## config.mk

```make
export PLATFORM = ihp-sg13g2
export DESIGN_NAME = issue_scheduler_flat
export DESIGN_NICKNAME = d
export VERILOG_FILES = /design/src/rtl/issue_scheduler_if.sv /design/src/rtl/issue_scheduler.sv /design/src/flat_wrapper.sv
export SDC_FILE = /design/constraint.sdc
export NUM_CORES = 1
export LEC_CHECK = 0
export ABC_CLOCK_PERIOD_IN_PS = 1700
export BUFFER_PORTS_ARGS = -buffer_cell sg13g2_buf_2
export CORE_ASPECT_RATIO = 2
export CORE_MARGIN = 24
export CORE_UTILIZATION = 40
export CTS_CLUSTER_DIAMETER = 80
export DETAILED_ROUTE_END_ITERATION = 8
export GPL_TIMING_DRIVEN = 0
export PLACE_DENSITY_LB_ADDON = 0.1
export SLEW_MARGIN = 20
export SYNTH_ARGS = -nofsm -noshare
export SYNTH_HDL_FRONTEND = slang
export SYNTH_SLANG_ARGS = --single-unit
```

## constraint.sdc

```tcl
create_clock -name clock -period 1.7 [get_ports clock]
set_clock_uncertainty 0.2 [all_clocks]
set_input_delay 0.085 -clock clock [delete_from_list [all_inputs] [get_ports clock]]
set_output_delay 0.085 -clock clock [all_outputs]
set_load 0.02 [all_outputs]
```

## src/rtl/issue_scheduler_if.sv

```systemverilog
// Handshake and status bundle between decode/datapath and the issue scheduler.
// Latency: none (wires only).
// Backpressure: decReady gates decode; memReq/memAck pace the data cache.
interface issue_scheduler_if;
    // Decode side
    logic        decValid;
    logic        decReady;
    logic [2:0]  opType;
    logic [4:0]  readRegister1;
    logic [4:0]  readRegister2;
    logic [4:0]  writeRegister;
    logic        regWriteFlag;
    // Writeback
    logic        wbValid;
    logic [4:0]  wbRegister;
    // Data cache
    logic        memReq;
    logic        memAck;
    // Branch resolution
    logic        branchResolved;
    logic        branchTaken;
    // Status
    logic        issue;
    logic        flush;
    logic [2:0]  inflightCount;
    logic [15:0] stallCount;

    // Decode/datapath side
    modport master (
        output decValid, opType, readRegister1, readRegister2, writeRegister,
               regWriteFlag, wbValid, wbRegister, memAck, branchResolved, branchTaken,
        input  decReady, memReq, issue, flush, inflightCount, stallCount
    );

    // Scheduler side
    modport slave (
        input  decValid, opType, readRegister1, readRegister2, writeRegister,
               regWriteFlag, wbValid, wbRegister, memAck, branchResolved, branchTaken,
        output decReady, memReq, issue, flush, inflightCount, stallCount
    );
endinterface

```

## src/rtl/issue_scheduler.sv

```systemverilog
// In-order issue scheduler: RAW scoreboard, load/store and branch sequencing, flush.
// Latency: issue is combinational with decValid; memReq/flush appear one edge after issue.
// Backpressure: decReady drops on hazards, full in-flight window, MEM/BRANCH wait, illegal op.
// Ports: clock, resetN (async active-low); bus (slave modport) carries decode,
//        writeback, data-cache, branch and status signals.
module issue_scheduler #(
    parameter int MAX_INFLIGHT = 4
) (
    input  logic              clock,
    input  logic              resetN,
    issue_scheduler_if.slave  bus
);
    localparam logic [2:0] OP_LD = 3'd0;
    localparam logic [2:0] OP_CB = 3'd1;
    localparam logic [2:0] OP_R  = 3'd2;
    localparam logic [2:0] OP_ST = 3'd3;
    localparam logic [2:0] OP_I  = 3'd4;
    localparam logic [2:0] OP_B  = 3'd5;
    localparam logic [2:0] OP_M  = 3'd6;
    localparam logic [2:0] OP_X  = 3'd7;
    localparam logic [4:0] XZR   = 5'd31;
    localparam logic [2:0] MAX_L = 3'(MAX_INFLIGHT);

    typedef enum logic [1:0] {RUN = 2'd0, MEM = 2'd1, BRANCH = 2'd2} state_t;

    state_t      r_state;
    logic [31:0] r_pending;
    logic [2:0]  r_inflight;
    logic [15:0] r_stall;
    logic        r_memReq;
    logic        r_flush;

    logic        w_use1, w_use2, w_busy1, w_busy2, w_hazard, w_room, w_ready, w_issue;
    logic        w_set, w_clr;
    logic [31:0] w_setMask, w_clrMask;

    assign w_use1 = (bus.opType == OP_LD) || (bus.opType == OP_R) || (bus.opType == OP_ST) ||
                    (bus.opType == OP_I)  || (bus.opType == OP_M);
    assign w_use2 = (bus.opType == OP_R) || (bus.opType == OP_CB) || (bus.opType == OP_ST);

    // A register retiring this cycle is already free (writeback bypass).
    // XZR never sets its pending bit, so it can never look busy.
    assign w_busy1 = r_pending[bus.readRegister1] &&
                     !(bus.wbValid && (bus.wbRegister == bus.readRegister1));
    assign w_busy2 = r_pending[bus.readRegister2] &&
                     !(bus.wbValid && (bus.wbRegister == bus.readRegister2));
    assign w_hazard = (w_use1 && w_busy1) || (w_use2 && w_busy2);

    // Non-writing ops and XZR writes do not consume an in-flight slot.
    assign w_room  = (r_inflight < MAX_L) || !bus.regWriteFlag || (bus.writeRegister == XZR);
    assign w_ready = (r_state == RUN) && (bus.opType != OP_X) && !w_hazard && w_room;
    assign w_issue = bus.decValid && w_ready;

    assign w_set     = w_issue && bus.regWriteFlag && (bus.writeRegister != XZR);
    assign w_clr     = bus.wbValid && r_pending[bus.wbRegister];
    assign w_setMask = w_set ? (32'd1 << bus.writeRegister) : 32'd0;
    assign w_clrMask = w_clr ? (32'd1 << bus.wbRegister) : 32'd0;

    // Control FSM with registered memReq/flush.
    always_ff @(posedge clock or negedge resetN) begin
        if (!resetN) begin
            r_state  <= RUN;
            r_memReq <= 1'b0;
            r_flush  <= 1'b0;
        end else begin
            r_flush <= 1'b0;
            case (r_state)
                RUN: begin
                    if (w_issue) begin
                        case (bus.opType)
                            OP_LD, OP_ST: begin
                                r_state  <= MEM;
                                r_memReq <= 1'b1;
                            end
                            OP_CB:   r_state <= BRANCH;
                            OP_B:    r_flush <= 1'b1;
                            default: ;
                        endcase
                    end
                end
                MEM: begin
                    if (bus.memAck) begin
                        r_state  <= RUN;
                        r_memReq <= 1'b0;
                    end
                end
                BRANCH: begin
                    if (bus.branchResolved) begin
                        r_state <= RUN;
                        r_flush <= bus.branchTaken;
                    end
                end
                default: r_state <= RUN;
            endcase
        end
    end

    // Scoreboard: clear then set, so a same-cycle set of the retiring register wins
    // and the count nets to zero change.
    always_ff @(posedge clock or negedge resetN) begin
        if (!resetN) begin
            r_pending  <= 32'd0;
            r_inflight <= 3'd0;
        end else begin
            r_pending <= (r_pending & ~w_clrMask) | w_setMask;
            case ({w_set, w_clr})
                2'b10:   r_inflight <= r_inflight + 3'd1;
                2'b01:   r_inflight <= r_inflight - 3'd1;
                default: r_inflight <= r_inflight;
            endcase
        end
    end

    // Saturating stall counter.
    always_ff @(posedge clock or negedge resetN) begin
        if (!resetN) begin
            r_stall <= 16'd0;
        end else if (bus.decValid && !w_ready && (r_stall != 16'hFFFF)) begin
            r_stall <= r_stall + 16'd1;
        end
    end

    assign bus.decReady      = w_ready;
    assign bus.issue         = w_issue;
    assign bus.memReq        = r_memReq;
    assign bus.flush         = r_flush;
    assign bus.inflightCount = r_inflight;
    assign bus.stallCount    = r_stall;
endmodule

```

## src/flat_wrapper.sv

```systemverilog
// flat-port wrapper written by rule: the top's interface ports become plain ports
module issue_scheduler_flat 
#(
    parameter int MAX_INFLIGHT = 4
)
  (clock, resetN, bus_decValid, bus_opType, bus_readRegister1, bus_readRegister2, bus_writeRegister, bus_regWriteFlag, bus_wbValid, bus_wbRegister, bus_memAck, bus_branchResolved, bus_branchTaken, bus_decReady, bus_memReq, bus_issue, bus_flush, bus_inflightCount, bus_stallCount);
  issue_scheduler_if bus_i ();
  input  logic clock;
  input  logic resetN;
  input wire logic [$bits(bus_i.decValid)-1:0] bus_decValid;
  input wire logic [$bits(bus_i.opType)-1:0] bus_opType;
  input wire logic [$bits(bus_i.readRegister1)-1:0] bus_readRegister1;
  input wire logic [$bits(bus_i.readRegister2)-1:0] bus_readRegister2;
  input wire logic [$bits(bus_i.writeRegister)-1:0] bus_writeRegister;
  input wire logic [$bits(bus_i.regWriteFlag)-1:0] bus_regWriteFlag;
  input wire logic [$bits(bus_i.wbValid)-1:0] bus_wbValid;
  input wire logic [$bits(bus_i.wbRegister)-1:0] bus_wbRegister;
  input wire logic [$bits(bus_i.memAck)-1:0] bus_memAck;
  input wire logic [$bits(bus_i.branchResolved)-1:0] bus_branchResolved;
  input wire logic [$bits(bus_i.branchTaken)-1:0] bus_branchTaken;
  output wire logic [$bits(bus_i.decReady)-1:0] bus_decReady;
  output wire logic [$bits(bus_i.memReq)-1:0] bus_memReq;
  output wire logic [$bits(bus_i.issue)-1:0] bus_issue;
  output wire logic [$bits(bus_i.flush)-1:0] bus_flush;
  output wire logic [$bits(bus_i.inflightCount)-1:0] bus_inflightCount;
  output wire logic [$bits(bus_i.stallCount)-1:0] bus_stallCount;
  assign bus_i.decValid = bus_decValid;
  assign bus_i.opType = bus_opType;
  assign bus_i.readRegister1 = bus_readRegister1;
  assign bus_i.readRegister2 = bus_readRegister2;
  assign bus_i.writeRegister = bus_writeRegister;
  assign bus_i.regWriteFlag = bus_regWriteFlag;
  assign bus_i.wbValid = bus_wbValid;
  assign bus_i.wbRegister = bus_wbRegister;
  assign bus_i.memAck = bus_memAck;
  assign bus_i.branchResolved = bus_branchResolved;
  assign bus_i.branchTaken = bus_branchTaken;
  assign bus_decReady = bus_i.decReady;
  assign bus_memReq = bus_i.memReq;
  assign bus_issue = bus_i.issue;
  assign bus_flush = bus_i.flush;
  assign bus_inflightCount = bus_i.inflightCount;
  assign bus_stallCount = bus_i.stallCount;
  issue_scheduler #(.MAX_INFLIGHT(MAX_INFLIGHT)) u_core (.clock(clock), .resetN(resetN), .bus(bus_i));
endmodule
```

==> flow_metrics.py, run 1 <==
metrics = {
    "die": {
        "tapCellCount": 0,
        "die_h_um": 230.0,
        "core_um2": 16120,
        "io_pins": 54,
        "die_w_um": 139.0,
        "initial_core_util": 0.4110,
        "die-area_um2": 31970,
        "rows": 47,
    },
    "sta": {
        "timing.hold.ws_ns": 0.02593,
        "fmax_mhz": 527.4,
        "final-setup-viol-count": 55,
        "relSlewSlack": 0.8834,
        "worst_pin_slew_ns": 0.2923,
        "hold_viol_final": 0,
        "maxSlewViolCount": 0,
        "timing.final.ws_setup_ns": -0.1960,
        "rsz0062_at_grt": "yes",
        "period_share": 1.115,
        "layout_min_cycle_time_ns": 1.896,
        "drv_fanout": 0,
    },
    "pwr": {
        "p_sw_mw": 1.018,
        "power.density_nw_per_um2": 529.9,
        "intPower_mw": 3.211,
        "p_seq_frac": 0.550,
        "p_comb_frac": 0.283,
        "ir_worst_vdd_mv": 4.026,
        "clkPwrFrac": 0.167,
        "switching_share": 0.2407,
        "p_total_mw": 4.229,
        "leakagePower_nw": 561.7,
    },
    "routing": {
        "metal2Wirelength_mm": 8.859,
        "drc": 0,
        "drt-initial-drc-count": 217,
        "drt-total-wl_mm": 15.97,
        "drt-wirelength-per-cell_um": 35.26,
        "viasPerCell": 7.106,
        "routed-wl-metal3_mm": 6.141,
        "vias": 3219,
        "wl_metal4_um": 972,
        "drtAntennaViolNets": 0,
        "drt_pass1_iterations": 4,
        "top_layer": "Metal4",
    },
    "clock_tree": {
        "cts_tree": "built",
        "numCtsBuffers": 9,
        "cts_root_buffer": "buf_8",
        "cts-htree-levels": 3,
        "cts_sinks": 55,
        "clkTransAtPathRegs_ns": 0.03,
        "clk_path_buf_depth": 2,
        "clk_latency_ns": 0.18,
    },
    "run_status": {
        "violations": "setup timing",
        "status": "finished, violations left",
    },
    "global_route": {
        "overflow": 0,
        "grt_start_max_net_pins": 9,
        "grt_pass1_vias": 3160,
        "grt_usage": 0.06944,
        "grt_pass1_wl_mm": 23.64,
        "antenna_found_initial": 0,
    },
    "layout": {
        "fin_area_um2": 7982,
        "fill_cells": 942,
        "final_cell_mix": "o21ai_1, buf_2, buf_1",
        "seq_area_um2": 2727,
        "antennaDiodeCount": 0,
        "drive_gt1_frac": 0.2428,
        "area_growth_pct": 20.49,
        "layout.nets": 485,
        "multi_input_area_um2": 3382,
        "final_common_cell": "o21ai_1",
        "final_util": 0.4952,
    },
    "yosys": {
        "ys_seq_area_frac": 0.4067,
        "synth_warnings": 1,
        "muxShareOfSynthArea": 0.1742,
        "synth_comb_area_leader": "multiplexers",
        "yosys.area_share.xor_xnor": 0.05916,
        "ys.flop_type": "dfrbpq_1",
        "synth.area.top_cells": "dfrbpq_1, mux4_1, o21ai_1, xnor2_1, nand4_1",
        "synth_top_area_frac": 0.4067,
        "synthDistinctLibCells": 34,
        "avgSynthCellArea_um2": 18.87,
        "syn_nets": 382,
        "synth_compound_area_frac": 0.1117,
        "yosysTopAreaCell": "dfrbpq_1",
        "syn_area_um2": 6624,
        "syn_inst": 351,
        "ys_seq_elements": 55,
        "synthSimpleGateAreaFrac": 0.1646,
    },
    "worst_setup_path": {
        "crit_fanout": 7,
        "cp_data_required_time_ns": 1.41,
        "cpMostUsedCell": "buf_8",
        "start_kind": "flop",
        "slowest_stage": "a221oi_1",
        "critPathCaptureType": "output pin",
        "path_cells": "mux4_1 -> nand2b_1 -> nand4_1 -> a221oi_1 -> or3_1 -> buf_8 -> buf_16 -> inv_16 -> nand2_2 -> inv_2 -> buf_8",
        "crit_buf_inv": 5,
        "cp_slowest_stage_delay_ns": 0.31,
        "crit_arrival_ns": 1.61,
        "path_class": "flop to output pin",
        "critPathTopFamily": "simple AND/OR/NAND/NOR gates",
    },
    "placed_design": {
        "gp_congestion": 0.5424,
        "dpl_cell_area_um2": 7141,
        "portBuffers": 41,
        "pre_cts_slack_ns": -0.8391,
        "place_hpwl_mm": 12.69,
    },
    "job": {
        "drv_cap": 0,
    },
    "hold_path": {
        "hp-class": "primary input to flop",
    },
}
-- stage by stage --
step / cells / TNS [ns]
detailed placement: 412 / -42.51
CTS: 446 / -7.577
global route: 453 / -12.83
finish: 453 / -7.697
global placement: 392 / -14.82
floorplan: 351 / 0
-- power by group through the flow --
| stage | registers [mW] | logic [mW] | clock network, mW |
|---|---|---|---|
| 2_1_floorplan | 2.33 | 0.565 | 0 |
| 3_3_place_gp | 2.32 | 0.883 | 0 |
| 3_5_place_dp | 2.33 | 0.913 | 0 |
| 4_1_cts | 2.33 | 1.16 | 0.723 |
| 5_1_grt | 2.36 | 1.28 | 0.763 |
| 6_report | 2.33 | 1.20 | 0.706 |
-- synth_stat cells, types with 3 or more instances --
cell and instances:
o21ai_1 72, dfrbpq_1 55, mux4_1 26, nand4_1 23
xnor2_1 22, nand3_1 17, inv_1 16, nand2b_1 13
nand2_1 12, mux2_1 9, nor2_1 9, and2_1 8
buf_1 7, buf_2 7, buf_4 7, buf_8 6
nor2b_1 6, xor2_1 5, and3_1 4, nand3b_1 4
a221oi_1 3, nor4_2 3, or3_1 3
-- sequential cells by signal, summed over array words and instances (netlist names) --
name,count
u_core.bus.flush,1
u_core.r_pending,32
u_core.bus.stallCount,16
u_core.bus.inflightCount,3
u_core.r_state,2
u_core.bus.memReq,1
-- logic make-up (layout without fill, tap and decap cells) --
logic type	after synthesis	in the layout
simple gates	109	109
flops	55	55
xor+xnor	27	27
mux	35	35
buf+inv	46	148
compound gates	79	79
-- worst paths after layout --
check / startpoint / endpoint / slack (ns) / cells past startpoint
worst max-delay path: u_core.r_pending[23] / bus_issue / -0.20 / 11
worst min-delay path: bus_writeRegister[3] / u_core.r_pending[10] / 0.03 / 3
worst max register to register: u_core.r_pending[23] / u_core.bus.stallCount[14] / -0.19 / 10
worst min register to register: u_core.bus.stallCount[8] / u_core.bus.stallCount[8] / 0.09 / 1
max in group asynchronous: resetN / u_core.r_pending[2] / 0.68 / 4
min in group asynchronous: resetN / u_core.r_pending[23] / 0.05 / 2
-- final cells by class --
cell class / instances / area share
Sequential cell: 55 / 0.3417
Multi-Input combinational cell: 250 / 0.4237
Clock inverter: 1 / 0.0006820
Clock buffer: 9 / 0.02660
Buffer: 28 / 0.05774
Timing Repair Buffer: 93 / 0.1341
Inverter: 17 / 0.01546
-- worst register-to-register path: stages, from the launching register on --
cell	delay, ns
dfrbpq_2	0.21
mux4_1	0.16
nand2b_1	0.07
nand4_1	0.15
a221oi_1	0.31
or3_1	0.17
buf_8	0.09
buf_16	0.08
buf_2	0.08
nand3_1	0.09
mux2_1	0.16
-- metal layers --
layer | global-route usage | up-vias
Metal3 | 0.08946 | 100
Metal4 | 0.0008818 | 0
Metal1 | - | 1561
Metal2 | 0.2024 | 1558
Metal5 | 0 | -
-- timing repair --
action	CTS	global route
pin swaps	32	11
endpoints found under the hold margin	6	0
cloned	0	0
setup buffers	19	8
hold buffers	6	0
endpoints found under the setup margin	57	57
gates resized for setup	38	6
(Power assumes the default switching activity.)
==> run 2, diff against run 1 <==
ABC_CLOCK_PERIOD_IN_PS = 2000   (was 1700)
clock period = 2 ns   (was 1.7 ns; I/O delays follow)
==> run 2 against run 1 <==
  * The run now ends clean
  * Sequential share of layout area increased by 1.2 points
  * Total power decreased by 19%
  * Worst hold slack improved by 0.011 ns
  * Die area unchanged
  * Flip-flop and latch count unchanged
  * Count of clock-buffer cells in the layout unchanged
  * Register-to-register slack improved by 0.31 ns
  * Clock power decreased by 16%
  * Critical endpoint unchanged
==> flow_metrics.py, run 2 (synthesis results as in run 1) <==
metrics = {
    "layout": {
        "final_common_cell": "o21ai_1",
        "antennaDiodeCount": 0,
        "layout.nets": 474,
        "final_cell_mix": "o21ai_1, buf_2, dfrbpq_1",
        "area_growth_pct": 16.00,
        "final_util": 0.4768,
        "largest_register_ffs": 32,
        "top_register": "u_core.r_pending",
        "fill_cells": 964,
        "drive_gt1_frac": 0.2195,
    },
    "pwr": {
        "ir_worst_vdd_mv": 5.248,
        "power.density_nw_per_um2": 445.2,
        "p_total_mw": 3.421,
        "leakagePower_nw": 572.5,
    },
    "die": {
        "rows": 47,
        "die_w_um": 139.0,
        "die-area_um2": 31970,
        "core_um2": 16120,
        "tapCellCount": 0,
        "die_h_um": 230.0,
        "initial_core_util": 0.4110,
        "io_pins": 54,
    },
    "routing": {
        "routed-wl-metal3_mm": 6.021,
        "vias": 3162,
        "drt-total-wl_mm": 15.68,
        "metal2Wirelength_mm": 8.924,
        "drt-wirelength-per-cell_um": 35.47,
        "drt_pass1_iterations": 5,
        "drc": 0,
        "drt-initial-drc-count": 193,
        "wl_metal4_um": 733,
        "drtAntennaViolNets": 0,
        "viasPerCell": 7.154,
        "top_layer": "Metal4",
    },
    "sta": {
        "relSlewSlack": 0.8420,
        "final-setup-viol-count": 0,
        "drv_fanout": 0,
        "fmax_mhz": 524.7,
        "maxSlewViolCount": 0,
        "hold_viol_final": 0,
        "period_share": 0.9529,
        "layout_min_cycle_time_ns": 1.906,
        "rsz0062_at_grt": "yes",
        "worst_pin_slew_ns": 0.3961,
    },
    "clock_tree": {
        "numCtsBuffers": 9,
        "cts-htree-levels": 3,
        "clkTransAtPathRegs_ns": 0.03,
        "cts_root_buffer": "buf_8",
        "clk_latency_ns": 0.18,
        "clk_path_buf_depth": 2,
        "cts_tree": "built",
        "cts_sinks": 55,
    },
    "job": {
        "drv_cap": 0,
    },
    "worst_setup_path": {
        "crit_buf_inv": 5,
        "start_kind": "flop",
        "cp_data_required_time_ns": 1.70,
        "critPathCaptureType": "output pin",
        "path_class": "flop to output pin",
        "critPathTopFamily": "simple AND/OR/NAND/NOR gates",
        "slowest_stage": "a221oi_1",
        "crit_arrival_ns": 1.61,
        "worst-r2r-setup-slack_ns": 0.12,
        "r2r_cells": 10,
        "path_cells": "mux4_1 -> nand2b_1 -> nand4_1 -> a221oi_1 -> or3_1 -> buf_8 -> buf_16 -> inv_8 -> nand2_1 -> inv_1 -> buf_2",
        "r2r_start": "u_core.r_pending[23]",
        "crit_fanout": 8,
        "r2r_end": "u_core.bus.stallCount[11]",
        "cp_slowest_stage_delay_ns": 0.31,
    },
    "global_route": {
        "grt_start_max_net_pins": 9,
        "grt_pass1_wl_mm": 23.28,
        "grt_pass1_vias": 3076,
        "overflow": 0,
        "grt_usage": 0.06859,
        "antenna_found_initial": 0,
    },
    "hold_path": {
        "min-delay-start": "bus_writeRegister[1]",
        "hold_end": "u_core.r_pending[22]",
        "hp-class": "primary input to flop",
        "holdPathStages": 3,
    },
    "placed_design": {
        "portBuffers": 41,
        "gp_congestion": 0.5424,
        "place_hpwl_mm": 12.69,
    },
    "run_status": {
        "status": "finished clean",
    },
}
==> run 2: cell types whose count changed in the layout (fill, tap and decap cells not counted) <==
cell	delta
nand2_1	+1
buf_2	-2
or2_2	-1
nand2_2	-1
or2_1	+1
inv_1	+1
inv_8	+1
buf_1	-5
inv_16	-1
dfrbpq_2	-4
buf_4	+1
inv_2	-1
buf_16	-5
dfrbpq_1	+4
==> run 2: worst max-delay path by stage <==
| stage | startpoint | to | depth (start not counted) |
|---|---|---|---|
| after floorplan | u_core.bus.stallCount[2] | u_core.bus.stallCount[7] | 8 |
| after global placement | bus_readRegister1[1] | u_core.bus.stallCount[11] | 11 |
| after detailed placement | bus_readRegister1[1] | u_core.r_pending[28] | 13 |
| after CTS | u_core.r_pending[2] | bus_issue | 11 |
| after global routing | u_core.r_pending[21] | bus_issue | 11 |
| final | u_core.r_pending[23] | bus_issue | 11 |
==> run 2: layout make-up <==
class / count / area, um2 / share of cell area
Clock inverter: 1 / 5.443 / 0.0007084
Sequential cell: 55 / 2720 / 0.3540
Buffer: 29 / 448.2 / 0.05832
Timing Repair Buffer: 81 / 816.5 / 0.1063
Clock buffer: 9 / 212.3 / 0.02763
Multi-Input combinational cell: 250 / 3377 / 0.4394
Inverter: 17 / 105.2 / 0.01370
==> run 2: what timing repair did <==
item,in CTS,in global routing
setup endpoints to repair,51,41
gates resized for setup,10,18
setup buffers,3,11
endpoints found under the hold margin,6,0
pin swaps,5,10
hold buffers,6,0
==> run 2: tightest hold or removal path: cells and delay by family <==
family	cells	cell delay (ns)
AOI/OAI and AO/OA	1	0.07
buffers and inverters	1	0.10
and+or+nand+nor	1	0.11
==> run 2: per-stage QoR <==
stage	hold slack, ns	cell area, um2	worst slack (ns)	cells	setup TNS [ns]
finish	0.03666	7684	0.09428	442	0
global route	0.04272	7684	-0.04187	442	-0.08805
CTS	0.02669	7519	0.002423	431	0
detailed placement	0.08417	7141	-0.5541	412	-26.40
global placement	0.06951	6996	-0.08173	392	-0.3682
floorplan	-0.002992	6624	0.3416	351	0
==> run 2: per-layer routing <==
layer   GRT usage  vias up
Metal5          0        -
Metal4   0.001029        0
Metal3    0.08825       97
Metal2     0.1999     1522
Metal1          -     1543
==> run 2: power breakdown <==
group	internal (mW)	switching, mW	total (mW)
Clock	0.333	0.261	0.594
Sequential	1.82	0.158	1.97
Combinational	0.450	0.403	0.854
Total	2.60	0.822	3.42
==> run 3, diff against run 2 <==
ABC_AREA = 1   (was not set)
==> run 3 against run 2 <==
  * Sequential power hardly changed
  * Worst hold slack lost 0.018 ns
  * Via count is 42% higher
  * Critical endpoint is now u_core.r_pending[8]
  * Largest cell class unchanged
==> flow_metrics.py, run 3 <==
metrics = {
    "run_status": {
        "status": "finished clean",
    },
    "layout": {
        "drive_gt1_frac": 0.1727,
        "fill_cells": 1122,
        "seq_area_um2": 2700,
        "final_common_cell": "nand2_1",
        "antennaDiodeCount": 0,
        "layout.nets": 727,
        "area_growth_pct": 17.51,
        "top_register": "u_core.r_pending",
        "final_cell_mix": "nand2_1, nand3_1, inv_1",
        "fin_area_um2": 8439,
        "largest_register_ffs": 32,
        "multi_input_area_um2": 3756,
    },
    "routing": {
        "drtAntennaViolNets": 0,
        "viasPerCell": 6.482,
        "drt-initial-drc-count": 377,
        "drt_pass1_iterations": 4,
        "drt-wirelength-per-cell_um": 29.14,
        "routed-wl-metal3_mm": 6.514,
        "metal2Wirelength_mm": 10.97,
        "wl_metal4_mm": 2.765,
        "drt-total-wl_mm": 20.25,
        "drc": 0,
        "vias": 4505,
    },
    "clock_tree": {
        "clk_latency_ns": 0.18,
        "cts_sinks": 55,
        "clkTransAtPathRegs_ns": 0.03,
        "numCtsBuffers": 9,
        "cts_root_buffer": "buf_8",
        "cts_tree": "built",
        "clk_path_buf_depth": 2,
        "cts-htree-levels": 3,
    },
    "sta": {
        "hold_viol_final": 0,
        "final-setup-viol-count": 0,
        "fmax_mhz": 520.5,
        "drv_fanout": 0,
        "relSlewSlack": 0.8647,
        "layout_min_cycle_time_ns": 1.921,
        "timing.hold.ws_ns": 0.01846,
        "period_share": 0.9606,
        "worst_pin_slew_ns": 0.3393,
        "maxSlewViolCount": 0,
    },
    "hold_path": {
        "hp-class": "primary input to flop",
        "holdPathStages": 4,
        "min-delay-start": "bus_writeRegister[0]",
        "hold_end": "u_core.r_pending[18]",
    },
    "yosys": {
        "avgSynthCellArea_um2": 12.30,
        "synth_common_cells": "nand2_1, nand3_1, inv_1",
        "syn_inst": 584,
        "syn_area_um2": 7181,
        "ys.flop_type": "dfrbpq_1",
        "ys_seq_area_frac": 0.3752,
        "synth_top_area_frac": 0.3752,
        "synth.area.top_cells": "dfrbpq_1, nand3_1, nand2_1, o21ai_1, inv_1",
        "syn_nets": 615,
        "synth_warnings": 1,
        "ys_seq_elements": 55,
        "yosysTopAreaCell": "dfrbpq_1",
        "synthDistinctLibCells": 30,
        "synth_most_common_cell": "nand2_1",
    },
    "worst_setup_path": {
        "start_kind": "primary input",
        "cpMostUsedCell": "buf_1",
        "slowest_stage": "buf_1",
        "r2r_end": "u_core.bus.stallCount[9]",
        "worst-r2r-setup-slack_ns": 0.13,
        "critPathTopFamily": "buffers and inverters",
        "crit_buf_inv": 7,
        "r2r_start": "u_core.bus.stallCount[1]",
        "path_cells": "buf_1 -> inv_1 -> buf_1 -> buf_1 -> nand4_1 -> nand3_1 -> a21o_1 -> buf_1 -> buf_1 -> buf_1 -> o21ai_1 -> nand2_1",
        "critPathCaptureType": "flop",
        "cp_slowest_stage_delay_ns": 0.22,
        "path_class": "primary input to flop",
        "cp_data_required_time_ns": 1.86,
        "r2r_cells": 17,
        "crit_arrival_ns": 1.78,
        "crit_fanout": 8,
        "cp-startpoint": "bus_wbRegister[2]",
    },
    "placed_design": {
        "gp_congestion": 0.5009,
        "portBuffers": 40,
        "place_hpwl_mm": 17.18,
        "dpl_cell_area_um2": 7813,
    },
    "global_route": {
        "grt_pass1_wl_mm": 30.15,
        "grt_usage": 0.08325,
        "antenna_found_initial": 0,
        "grt_pass1_vias": 4317,
        "overflow": 0,
        "grt_start_max_net_pins": 9,
    },
    "pwr": {
        "power.density_nw_per_um2": 412.9,
        "ir_worst_vdd_mv": 6.544,
        "leakagePower_nw": 596.2,
    },
    "die": {
        "io_pins": 54,
        "die_h_um": 237.5,
        "core_um2": 17510,
        "tapCellCount": 0,
        "initial_core_util": 0.4100,
        "rows": 49,
        "die_w_um": 142.7,
        "die-area_um2": 33900,
    },
    "job": {
        "drv_cap": 0,
    },
}
==> run 3: cell types whose count changed after synthesis, moves of 10 or more <==
| cell | previous run | this run |
|---|---|---|
| nand2_1 | 12 | 122 |
| nand3_1 | 17 | 114 |
| inv_1 | 16 | 66 |
| o21ai_1 | 72 | 45 |
| mux4_1 | 26 | 0 |
| nor2_1 | 9 | 32 |
| a21oi_1 | 2 | 20 |
| nand4_1 | 23 | 9 |
| nor2_2 | 0 | 14 |
| xnor2_1 | 22 | 8 |
| a22oi_1 | 1 | 11 |
==> run 3: worst max path at each step <==
stage / slack, ns / cells past startpoint / end
floorplan: 0.14 / 16 / u_core.bus.stallCount[13]
global placement: -0.05 / 16 / u_core.bus.stallCount[7]
detailed placement: -0.57 / 18 / u_core.r_pending[12]
CTS: 0.009 / 18 / u_core.r_pending[12]
global route: -0.001 / 17 / u_core.bus.stallCount[5]
finish: 0.08 / 12 / u_core.r_pending[8]
==> run 3: power breakdown <==
part	switching (mW)	internal (mW)	total, mW
combinational	0.559	0.355	0.914
sequential	0.142	1.83	1.97
clock	0.266	0.333	0.600
total	0.967	2.52	3.48
==> run 3: logic make-up (layout without fill, tap and decap cells) <==
logic type | Yosys count | in the layout | share of synthesized area
buf+inv | 107 | 218 | 0.1046
simple gates | 331 | 331 | 0.3914
flops | 55 | 55 | 0.3752
xor+xnor | 11 | 11 | 0.02223
compound gates | 80 | 80 | 0.1066
==> run 3: final cells by class <==
cell class	count	area share
plain buffers	34	0.03978
flip-flops and latches	55	0.3199
clock inverters	1	0.0006450
multi-input cells	422	0.4451
clock buffers	9	0.02516
inverters	73	0.05053
repair buffers	101	0.1189
==> run 3: per-layer routing <==
metal,global-route usage,part of all wire
Metal5,0,0
Metal4,0.02161,0.14
Metal3,0.09518,0.32
Metal2,0.2351,0.54
==> run 3: worst register-to-register path: stages (launching register included) <==
cell and delay, ns:
dfrbpq_2 0.20, nand3_1 0.14, nor2_2 0.10, nand2_2 0.07
nor2_2 0.08, nand2_2 0.07, nor2_2 0.07, nand2_2 0.07
nor2_2 0.08, nand2_2 0.08, nor3_2 0.10, nand2_2 0.07
nor2_2 0.07, a21oi_2 0.07, buf_8 0.10, inv_8 0.04
nor2_2 0.04, xnor2_1 0.09
==> run 3: metrics by stage <==
step,power [mW],util,setup WS (ns),TNS [ns],instances
floorplan,2.486,-,0.1368,0,584
global placement,2.792,0.4307,-0.05393,-0.3211,624
detailed placement,2.836,0.4461,-0.5656,-22.34,661
CTS,3.468,0.4743,0.008774,0,687
global route,3.655,0.4818,-0.001301,-0.001544,695
finish,3.484,0.4818,0.07889,0,695
==> run 3: timing repair <==
action | in CTS | in global routing
hold endpoints to repair | 9 | 0
gates resized for setup | 10 | 20
setup buffers | 4 | 8
pin swaps | 1 | 5
hold buffers | 12 | 0
endpoints found under the setup margin | 52 | 46
